**config.mk**
```make
export PLATFORM = asap7
export DESIGN_NAME = pci_cycle_sequencer
export DESIGN_NICKNAME = d
export VERILOG_FILES = /design/src/rtl/pci_bridge_pkg.sv /design/src/rtl/pci_timeout_counter.sv /design/src/rtl/pci_cycle_sequencer.sv
export SDC_FILE = /design/constraint.sdc
export NUM_CORES = 1
export LEC_CHECK = 0
export BUFFER_PORTS_ARGS = -buffer_cell BUFx4_ASAP7_75t_R
export CAP_MARGIN = 20
export CORE_ASPECT_RATIO = 1.4
export CORE_UTILIZATION = 55
export CORNER = TC
export CTS_CLUSTER_SIZE = 40
export DETAILED_ROUTE_END_ITERATION = 16
export PLACE_DENSITY = 0.91
export SYNTH_ARGS = -nofsm -noshare
export SYNTH_HDL_FRONTEND = slang
export SYNTH_SLANG_ARGS = --single-unit
```
**constraint.sdc**
```tcl
# times in ps, capacitances in fF
create_clock -name CLK40 -period 345 [get_ports CLK40]
set_input_delay 69 -clock CLK40 [delete_from_list [all_inputs] [get_ports CLK40]]
set_output_delay 69 -clock CLK40 [all_outputs]
set_load 2 [all_outputs]
```
**src/rtl/pci_bridge_pkg.sv**
```systemverilog
// Shared types and PCI command encodings for the 68040-to-PCI bridge master side.
package pci_bridge_pkg;

    typedef enum logic [2:0] {
        IDLE = 3'd0,
        REG  = 3'd1,
        ARB  = 3'd2,
        ADDR = 3'd3,
        DATA = 3'd4,
        ACK  = 3'd5,
        ERR  = 3'd6
    } state_e;

    localparam logic [3:0] CMD_IO_RD  = 4'h2;
    localparam logic [3:0] CMD_IO_WR  = 4'h3;
    localparam logic [3:0] CMD_MEM_RD = 4'h6;
    localparam logic [3:0] CMD_MEM_WR = 4'h7;
    localparam logic [3:0] CMD_CFG_RD = 4'hA;
    localparam logic [3:0] CMD_CFG_WR = 4'hB;

    // Decode results captured at transfer start.
    typedef struct packed {
        logic rd;
        logic cfg0;
        logic cfg1;
        logic io;
    } cycle_t;

    // Config outranks IO; anything else is memory.
    function automatic logic [3:0] pci_cmd(input cycle_t c);
        if (c.cfg0 || c.cfg1) return c.rd ? CMD_CFG_RD : CMD_CFG_WR;
        if (c.io)             return c.rd ? CMD_IO_RD  : CMD_IO_WR;
        return c.rd ? CMD_MEM_RD : CMD_MEM_WR;
    endfunction

endpackage

```
**src/rtl/pci_timeout_counter.sv**
```systemverilog
// Saturating event counter; hit flags the LIMIT-th (or later) enabled clock since clear.
module pci_timeout_counter #(
    parameter int LIMIT = 5
) (
    input  logic clk,
    input  logic rst,
    input  logic clr,
    input  logic en,
    output logic hit
);
    localparam int W = $clog2(LIMIT + 1);
    localparam logic [W-1:0] TC  = W'(LIMIT - 1);
    localparam logic [W-1:0] MAX = '1;

    logic [W-1:0] cnt;

    always_ff @(posedge clk or posedge rst) begin
        if (rst)                   cnt <= '0;
        else if (clr)              cnt <= '0;
        else if (en && cnt != MAX) cnt <= cnt + 1'b1;
    end

    assign hit = en && (cnt >= TC);

endmodule

```
**src/rtl/pci_cycle_sequencer.sv**
```systemverilog
// Master-side PCI cycle controller: one single-data-phase PCI transaction per CPU transfer,
// with retry/abort handling and local servicing of bridge-register hits.
module pci_cycle_sequencer
    import pci_bridge_pkg::*;
#(
    parameter int DEVSEL_TIMEOUT = 5,
    parameter int RETRY_LIMIT    = 16,
    parameter int GNT_TIMEOUT    = 64
) (
    input  logic       CLK40,
    input  logic       RESET,
    input  logic       TSn,
    input  logic       RWn,
    input  logic       BRIDGE_ENn,
    input  logic       CONFIG0_SPACE,
    input  logic       CONFIG1_SPACE,
    input  logic       IO_SPACE,
    input  logic       BRIDGE_REG_SPACE,
    input  logic       GNTn,
    input  logic       DEVSELn,
    input  logic       TRDYn,
    input  logic       STOPn,
    output logic       REQn,
    output logic       FRAMEn,
    output logic       IRDYn,
    output logic [3:0] CBE,
    output logic       AD_OE,
    output logic       CFG_TYPE1,
    output logic       REG_CS,
    output logic       TAn,
    output logic       TEAn,
    output logic       BUSY
);
    state_e state, state_nxt;
    cycle_t cyc;
    logic   turn;
    logic   devsel_hit, retry_hit, gnt_hit;
    logic   start, is_cfg, retry_ev, bus_idle;
    logic   in_xfer, in_arb;

    assign start    = (state == IDLE) && !TSn && !BRIDGE_ENn;
    assign is_cfg   = cyc.cfg0 || cyc.cfg1;
    assign retry_ev = (state == DATA) && !STOPn && TRDYn && !DEVSELn;
    assign bus_idle = FRAMEn && IRDYn;
    assign in_xfer  = (state == ADDR) || (state == DATA);
    assign in_arb   = (state == ARB) && !turn;

    always_comb begin
        state_nxt = state;
        unique case (state)
            IDLE: if (start) state_nxt = BRIDGE_REG_SPACE ? REG : ARB;
            REG:  state_nxt = ACK;
            ARB: begin
                if (in_arb && !GNTn && bus_idle) state_nxt = ADDR;
                else if (gnt_hit)                state_nxt = ERR;
            end
            ADDR: state_nxt = DATA;
            DATA: begin
                // Data taken wins even when STOP# accompanies it (disconnect-with-data).
                if (!DEVSELn && !TRDYn)          state_nxt = ACK;
                else if (retry_ev)               state_nxt = retry_hit ? ERR : ARB;
                else if (!STOPn)                 state_nxt = ERR;
                // Config master abort completes so software can probe empty slots.
                else if (DEVSELn && devsel_hit)  state_nxt = is_cfg ? ACK : ERR;
            end
            ACK:     state_nxt = IDLE;
            ERR:     state_nxt = IDLE;
            default: state_nxt = IDLE;
        endcase
    end

    always_ff @(posedge CLK40 or posedge RESET) begin
        if (RESET) begin
            state <= IDLE;
            cyc   <= '0;
            turn  <= 1'b0;
        end else begin
            state <= state_nxt;
            // One idle clock with REQ# released before re-arbitrating after a retry.
            turn  <= (state == DATA) && (state_nxt == ARB);
            if (start) cyc <= '{rd: RWn, cfg0: CONFIG0_SPACE, cfg1: CONFIG1_SPACE, io: IO_SPACE};
        end
    end

    pci_timeout_counter #(.LIMIT(DEVSEL_TIMEOUT)) u_devsel_cnt (
        .clk(CLK40), .rst(RESET), .clr(!in_xfer), .en(in_xfer), .hit(devsel_hit)
    );

    pci_timeout_counter #(.LIMIT(RETRY_LIMIT)) u_retry_cnt (
        .clk(CLK40), .rst(RESET), .clr((state == ACK) || (state == ERR)), .en(retry_ev),
        .hit(retry_hit)
    );

    pci_timeout_counter #(.LIMIT(GNT_TIMEOUT)) u_gnt_cnt (
        .clk(CLK40), .rst(RESET), .clr(!in_arb), .en(in_arb), .hit(gnt_hit)
    );

    assign REQn      = !in_arb;
    assign FRAMEn    = (state != ADDR);
    assign IRDYn     = (state != DATA);
    assign AD_OE     = (state == ADDR) || ((state == DATA) && !cyc.rd);
    assign CBE       = (state == ADDR) ? pci_cmd(cyc) : 4'h0;
    assign CFG_TYPE1 = (state == ADDR) && cyc.cfg1;
    assign REG_CS    = (state == REG);
    assign TAn       = (state != ACK);
    assign TEAn      = (state != ERR);
    assign BUSY      = (state != IDLE);

endmodule

```
== Yosys cells after proc, flatten, opt, wreduce, memory -nomap -nowiden ==
Index checks and enable logic that the tools add are counted.

* Register bits after elaboration: 23
* Input bits: 13
* Output and inout bits: 13
* Word-level logic and storage cells: 95

* $add $sub $neg: 3
* Order comparisons: 3
* Equality and inequality tests: 16
* Multiplexer cells: 28
* Reductions and logical operators: 36

{| class="wikitable"
|+ Operator list
! kind !! count
|-
| 3-bit two-way mux || 10
|-
| 1-bit logical AND || 20
|-
| 4-bit two-way mux || 5
|-
| 3-bit one-hot mux with 5 select lines || 1
|-
| 7-bit two-way mux || 2
|-
| 3-bit != test (second input constant) || 4
|-
| 5-bit two-way mux || 2
|-
| 3-bit by 2-bit == test with 1-bit output (second input constant) || 3
|-
| 3-bit == test (second input constant) || 3
|-
| 1-bit logical NOT || 9
|-
| 7-bit by 1-bit adder with 7-bit output (second input constant) || 1
|-
| 7-bit by 6-bit >= comparator with 1-bit output (second input constant) || 1
|-
| 7-bit != test (second input constant) || 1
|-
| 1-bit two-way mux || 6
|-
| 5-bit by 1-bit adder with 5-bit output (second input constant) || 1
|-
| 5-bit by 4-bit >= comparator with 1-bit output (second input constant) || 1
|-
| 5-bit != test (second input constant) || 1
|-
| 1-bit logical OR || 4
|-
| 2-bit two-way mux || 2
|-
| 2-bit by 1-bit != test with 1-bit output (second input constant) || 2
|-
| 3-bit by 1-bit adder with 3-bit output (second input constant) || 1
|-
| 3-bit by 1-bit == test with 1-bit output (second input constant) || 1
|-
| 3-bit >= comparator (second input constant) || 1
|-
| 3-bit logical NOT || 1
|-
| 3 further kinds || 3
|}

== Longest topological paths before layout ==
Gate-level depths: netlist (run 1).

* Word-level depth: 11
* Depth in mapped cells: 6
* Mapped depth without buffers: 6

== Cells and area by module ==
A second synthesis (run 1) with hierarchy kept.

* Cells, all modules: 156
* Area, all modules: 20.922 um2

{| class="wikitable"
|+ Modules (own cells, without submodules)
! module !! instances !! cells each !! area each (um2)
|-
| pci_cycle_sequencer || 1 || 70 || 8.792
|-
| pci_timeout_counter (u_gnt_cnt) || 1 || 39 || 5.526
|-
| pci_timeout_counter (u_retry_cnt) || 1 || 31 || 4.374
|-
| pci_timeout_counter (u_devsel_cnt) || 1 || 16 || 2.231
|}

== Least setup slack after synthesis (run 1) ==
OpenSTA, ideal clock, no wires.

* Path type: register to output
* Start: reg state[2]
* End: out CBE[2]
* Arrival: 230.5 ps
* Required time: 276.0 ps
* Slack: 45.5 ps
* Stages on the path, launching flop included: 6
* Buffers on the path: 1
* Cell sequence: DFFASRHQNx1 -> INVx8 -> OR3x1 -> BUFx2 -> INVx1 -> AND4x1

* Cells in the longest elaborated chain, start to end: 2

{| class="wikitable"
|+ RTL lines
! what !! RTL line !! text
|-
| start, declared || pci_cycle_sequencer.sv:34 || <nowiki>state_e state, state_nxt;</nowiki>
|-
| start signal, assigned || pci_cycle_sequencer.sv:78 || <nowiki>state <= state_nxt;</nowiki>
|-
| 3-bit by 2-bit == test with 1-bit output || pci_cycle_sequencer.sv:102 || <nowiki>assign CBE = (state == ADDR) ? pci_cmd(cyc) : 4'h0;</nowiki>
|-
| 4-bit two-way mux || pci_cycle_sequencer.sv:102 ||
|-
| end, declared || pci_cycle_sequencer.sv:26 || <nowiki>output logic [3:0] CBE,</nowiki>
|}

Every way passes these cells.

== Worst setup path in the final report (run 1) ==
Same ends and word-level chain as after synthesis.

==> qor.txt, run 1 <==
GP Congestion - 0.555
Syn. warnings - 1
Power Density - 11900 nW/µm²
Fillers - 130
VDD IR-drop max - 3.33 mV
Area leader, netlist - DFFASRHQNx1
Sequential cell area - 8.72 µm²
Clk slew on worst S/H paths - 40 ps
Global-route wire length before repair - 554 µm
Drt total wl - 354 µm
Post-synth cell types - 28
Setup TNS - 0 ps
DRC errors left - 0
Kind of critical path - flip-flop to output port
Latest clock arrival within the worst-skew pair - 50 ps
TritonCTS sink count - 23
Final setup viols - 0
TritonCTS clock tree - done
Ranking of synthesized cells by area - DFFASRHQNx1 48%, NAND2x1 7.2%, OR3x1 5.3%, OA211x2 4.5%, OA21x2 4.5%
Final Slew Violations - 0
# H-tree levels - 1
Crit path time final - 338 ps
Hpwl dp - 269 µm
Share of layout cells above drive strength 1 - 36.0%
Startpoint Class - flip-flop
Slew @ Worst Pin - 196 ps
CTS Root Cell - BUFx2
Cells after synthesis - 125
Arrival @ worst endpoint - 269 ps
Synthesis-to-finish area growth - 29.6%
Inserted Clock Buffers - 3
Commonest non-fill, non-tap cell in the layout - BUFx4
Nets@finish - 189
Leakage power - 17.7 nW
CTS max path bufs - 2
RSZ-0062 raised after global routing - no
Relative slew slack - 38.9%
Final hold violations - 0
Chip height - 8.79 µm
Max Fclk - 2.96 GHz
Syn avg cell area - 0.145 µm²
GRT overflow - 0
Tot Pwr - 0.000279 W
Most frequent cells in the layout - 24 x BUFx4, 23 x DFFASRHQNx1, 23 x TIEHIx1, 15 x NAND2x1, 13 x INVx1
M2 Resource Use GR - 13.6%
N_diodes - 0
Final worst-path cycle share - 97.9%
Synthesized cell area - 18.1 µm²
Outcome - finished clean
Die area - 60.3 µm²
# rows - 24
Starting Density - 58.2%
Grt peak-use layer - M3
Top-area cell type share of the netlist area - 48.1%
Vias after detailed routing - 1374
Vias per inst - 6.16
Drt wl/cell - 1.59 µm
Largest net degree at the start of global routing - 24
Core area - 31.1 µm²
# IOs - 26
M3 usage in global routing - 15.0%
Seq/Total Area, Yosys - 48.1%
Total track usage - 7.16%
Ys flop type - DFFASRHQNx1
IO Port Bufs - 25
Post-DRT Antenna Nets - 0
Area of the multi-input gates - 8.16 µm²
Async SR Flop Fraction - 100%
Element type at the critical path end - output port
Horiz. Die Dim - 6.85 µm
Starting DRT DRC Count - 56
Worst min-delay path class - input pin to flip-flop
Worst R2R Setup Slack - 61 ps
M4 Usage GRT - 3.31%
Max Cap Viol - 0
Number of detailed-route iterations in the first pass - 2
WP data required - 276 ps
Critical path peak fanout - 5
Vias in the first global route - 1271
Yosys reg bits - 23
WHS - 41.3 ps
Final clock skew - 5.43 ps
[per-layer routing]
metal / wire length [µm] / vias to the layer above
M6: 0 / 0
M7: 0 / -
M4: 40 / 16
M5: 14 / 0
M2: 111 / 751
M1: - / 506
M3: 188 / 101
[worst paths after layout]
kind	startpoint	endpoint	cells after the start
min in group asynchronous	RESET	u_gnt_cnt.cnt[2]	2
worst max-delay path	state[2]	CBE[2]	5
worst min-delay path	CONFIG1_SPACE	cyc[1]	2
worst max register to register	state[0]	u_retry_cnt.cnt[3]	6
max in group asynchronous	RESET	u_retry_cnt.cnt[0]	2
worst min register to register	u_retry_cnt.cnt[4]	u_retry_cnt.cnt[4]	1
[metrics by stage]
stage	util [%]	setup WS, ps	cell area, µm²	cells
final	75.5	7.26	23.5	223
after CTS	74.6	0.804	23.2	220
after detailed placement	72.8	31.2	22.7	215
after floorplan	-	45.5	19.1	147
after global placement	72.8	35.9	22.7	215
after global routing	75.5	0.544	23.5	223
[area by class of cell]
class | instances | share of cell area, %
clock buffer | 4 | 1.80
inverter | 16 | 3.72
multi-input combinational | 80 | 34.7
sequential | 23 | 37.1
tap | 48 | 5.96
tie | 23 | 4.28
timing repair buffer | 29 | 12.4
[state kept, by name (all words and copies together), names as in the netlist]
register and count:
turn 1, state 3, cyc 4, u_retry_cnt.cnt 5, u_gnt_cnt.cnt 7, u_devsel_cnt.cnt 3
[power breakdown]
group | internal (W) | switching [W] | total (W)
combinational | 0.0000677 | 0.0000587 | 0.000126
sequential | 0.0000817 | 0.0000254 | 0.000107
clock | 0.0000211 | 0.0000241 | 0.0000452
total | 0.000170 | 0.000108 | 0.000279
[cell usage after synthesis (all sizes together) (3+ instances only)]
| library cell | number |
|---|---|
| AND4 | 3 |
| OA211 | 7 |
| DFFASRHQN | 23 |
| AO21 | 3 |
| NOR2 | 4 |
| BUF | 5 |
| INV | 16 |
| AND2 | 6 |
| NAND2 | 15 |
| OR3 | 11 |
| OA21 | 8 |
| AND3 | 4 |
| OR2 | 3 |
[worst max-delay path, cell delays in order (launching register included)]
cell and delay (ps):
DFFASRHQNx1 88, INVx8 14, OR3x2 44, INVx2 18, AND4x1 35, BUFx4f 20
[kinds of logic (layout without fill, tap and decap cells)]
kind of cell | count (synthesis) | after routing | synth area share, %
and+or+nand+nor | 51 | 51 | 26.2
other | 1 | 23 | 0.241
AOI/OAI and AO/OA | 28 | 28 | 17.8
xor gates and xnor gates | 1 | 1 | 0.884
DFF | 23 | 23 | 48.1
buffers and inverters | 21 | 49 | 6.75
[what timing repair did]
action                     CTS  global route
hold buffers                 0             0
setup buffers                1             3
pin swaps                    0             1
resized for setup            2             1
cloned                       0             0
setup endpoints to repair    5             2
Note: power is estimated with default switching activity, not from simulation.
==> run 2, diff against run 1 <==
--- a/config.mk
+++ b/config.mk
@@ -13,6 +13,7 @@
 export CTS_CLUSTER_SIZE = 40
 export DETAILED_ROUTE_END_ITERATION = 16
 export PLACE_DENSITY = 0.91
+export REMOVE_ABC_BUFFERS = 1
 export SYNTH_ARGS = -nofsm -noshare
 export SYNTH_HDL_FRONTEND = slang
 export SYNTH_SLANG_ARGS = --single-unit
==> qor.txt, run 2 (synthesis results as in run 1) <==
Outcome - finished clean
Fillers - 138 (+6.2%)
Synthesis-to-finish area growth - 31.4%
Horiz. Die Dim - 6.85 µm (unchanged)
Vias per inst - 6.10 (-1.0%)
Crit path time final - 337 ps (-0.781 ps)
Commonest non-fill, non-tap cell in the layout - BUFx4
Share of layout cells above drive strength 1 - 37.4% (+1.4 points)
Final worst-path cycle share - 97.7% (-0.23 points)
Setup TNS - 0 ps (unchanged)
Total track usage - 7.49% (+0.33 points)
Min-delay src - CONFIG1_SPACE
TritonCTS clock tree - done
DRC errors left - 0 (unchanged)
Max FFs per register - 7 (unchanged)
Worst min-delay path class - input pin to flip-flop
GRT overflow - 0 (unchanged)
Inserted Clock Buffers - 3 (unchanged)
# IOs - 26 (unchanged)
Clk slew on worst S/H paths - 42 ps (about the same)
M2 WL - 109 µm (-1.8%)
Worst R2R Setup Slack - 51 ps (-11 ps)
Dpl ws - 31.1 ps (-0.147 ps)
Chip height - 8.79 µm (unchanged)
Hold bufs inserted after CTS - 0 (unchanged)
Power Density - 12100 nW/µm² (+1.8%)
WHS - 40.1 ps (-1.19 ps)
Hold path depth - 2 (unchanged)
Most frequent cells in the layout - 25 x BUFx4, 23 x DFFASRHQNx1, 23 x TIEHIx1, 15 x NAND2x1, 13 x INVx1
TritonCTS sink count - 23 (unchanged)
VDD IR-drop max - 4.82 mV (+45%)
Arrival @ worst endpoint - 268 ps (about the same)
Vias after detailed routing - 1384 (+0.73%)
DR WL M3 - 215 µm (+14%)
Worst r2r dst - u_retry_cnt.cnt[3]
Relative slew slack - 38.4% (-0.44 points)
Hpwl dp - 279 µm (+3.8%)
Starting DRT DRC Count - 67 (+20%)
Drt total wl - 371 µm (+4.8%)
Kind of critical path - flip-flop to output port
Global-route wire length before repair - 591 µm (+6.7%)
Setup ws final - 8.04 ps (+0.781 ps)
# H-tree levels - 1 (unchanged)
Die area - 60.3 µm² (unchanged)
CTS max path bufs - 2 (unchanged)
Drt wl/cell - 1.63 µm (+3.0%)
Most flops, register - u_gnt_cnt.cnt
Final clock skew - 4.65 ps (-0.786 ps)
IO Port Bufs - 25 (unchanged)
Starting Density - 58.2% (unchanged)
Slew @ Worst Pin - 197 ps (+1.41 ps)
N_diodes - 0 (unchanged)
Startpoint Class - flip-flop
FF-to-FF path depth - 7 (+1)
Final setup viols - 0 (unchanged)
Critical path peak fanout - 5 (unchanged)
M4 WL post-DR - 33 µm (-18%)
Sequential cell area - 8.72 µm² (unchanged)
# rows - 24 (unchanged)
WP data required - 276 ps (about the same)
Biggest regs - u_gnt_cnt.cnt x7, u_retry_cnt.cnt x5, cyc x4
Leakage power - 18.2 nW (+3.0%)
Vias in the first global route - 1319 (+3.8%)
Post-DRT Antenna Nets - 0 (unchanged)
Max Cap Viol - 0 (unchanged)
GP Congestion - 0.541 (-2.5%)
Number of detailed-route iterations in the first pass - 4 (+2)
RSZ-0062 raised after global routing - no
CTS Root Cell - BUFx2
Largest net degree at the start of global routing - 24 (unchanged)
Layout Utilization - 76.5% (+1.1 points)
Hold EP - cyc[1]
Core area - 31.1 µm² (unchanged)
Latest clock arrival within the worst-skew pair - 50 ps (about the same)
FF-to-FF Start - state[0]
Final Slew Violations - 0 (unchanged)
Max Fclk - 2.97 GHz (+0.23%)
Final hold violations - 0 (unchanged)
Area of the multi-input gates - 8.16 µm² (unchanged)
Nets@finish - 193 (+2.1%)
Element type at the critical path end - output port
run 2: cell count changes in the layout (fill, tap and decap cells not counted):
cell    delta
BUFx4      +1
BUFx4f     -1
BUFx3      +4
run 2: final cells by class:
cell class	count	share of cell area (%)
sequential	23	36.6
multi-input combinational	80	34.3
timing repair buffer	33	13.6
tap	48	5.87
tie	23	4.22
inverter	16	3.67
clock buffer	4	1.77
run 2: how the worst max path moves through the flow:
| stage | startpoint | end | slack (ps) | depth (start not counted) |
|---|---|---|---|---|
| 4_1_cts | state[2] | CBE[2] | 1 | 5 |
| 2_1_floorplan | state[2] | CBE[2] | 46 | 4 |
| 5_1_grt | state[2] | REQn | 1 | 4 |
| 6_report | state[2] | CBE[2] | 8 | 5 |
| 3_5_place_dp | state[2] | CBE[2] | 31 | 5 |
| 3_3_place_gp | state[2] | CBE[2] | 36 | 5 |
run 2: critical path, stage by stage (launching register included):
cell         delay [ps]
DFFASRHQNx1          87
INVx8                13
OR3x2                41
INVx2                17
AND4x1               32
BUFx4                26
run 2: per-stage QoR:
step / power [W] / area [µm²] / instances
2_1_floorplan: 0.000194 / 18.7 / 142
3_3_place_gp: 0.000226 / 22.7 / 215
4_1_cts: 0.000275 / 23.2 / 220
3_5_place_dp: 0.000228 / 22.7 / 215
5_1_grt: 0.000296 / 23.8 / 227
6_report: 0.000288 / 23.8 / 227
run 2: what timing repair did:
item,4_1_cts,5_1_grt
setup buffers,1,7
resized for setup,2,0
pin swaps,0,1
endpoints found under the setup margin,5,2
gates cloned,0,0
run 2: layer usage:
metal  track usage [%]  share of wire, %  up-vias
M4                2.77               8.9       19
M7                   0                 0        -
M3                16.8                58       95
M1                   -                 -      514
M6                   0                 0        0
M5                2.76               3.5        2
M2                13.9                29      754
run 2: power breakdown:
group | leakage (nW) | switching, W | total (W) | internal [W]
Combinational | 14.1 | 0.0000620 | 0.000135 | 0.0000733
Clock | 0.512 | 0.0000250 | 0.0000462 | 0.0000212
Sequential | 3.54 | 0.0000245 | 0.000106 | 0.0000817
Total | 18.2 | 0.000112 | 0.000288 | 0.000176
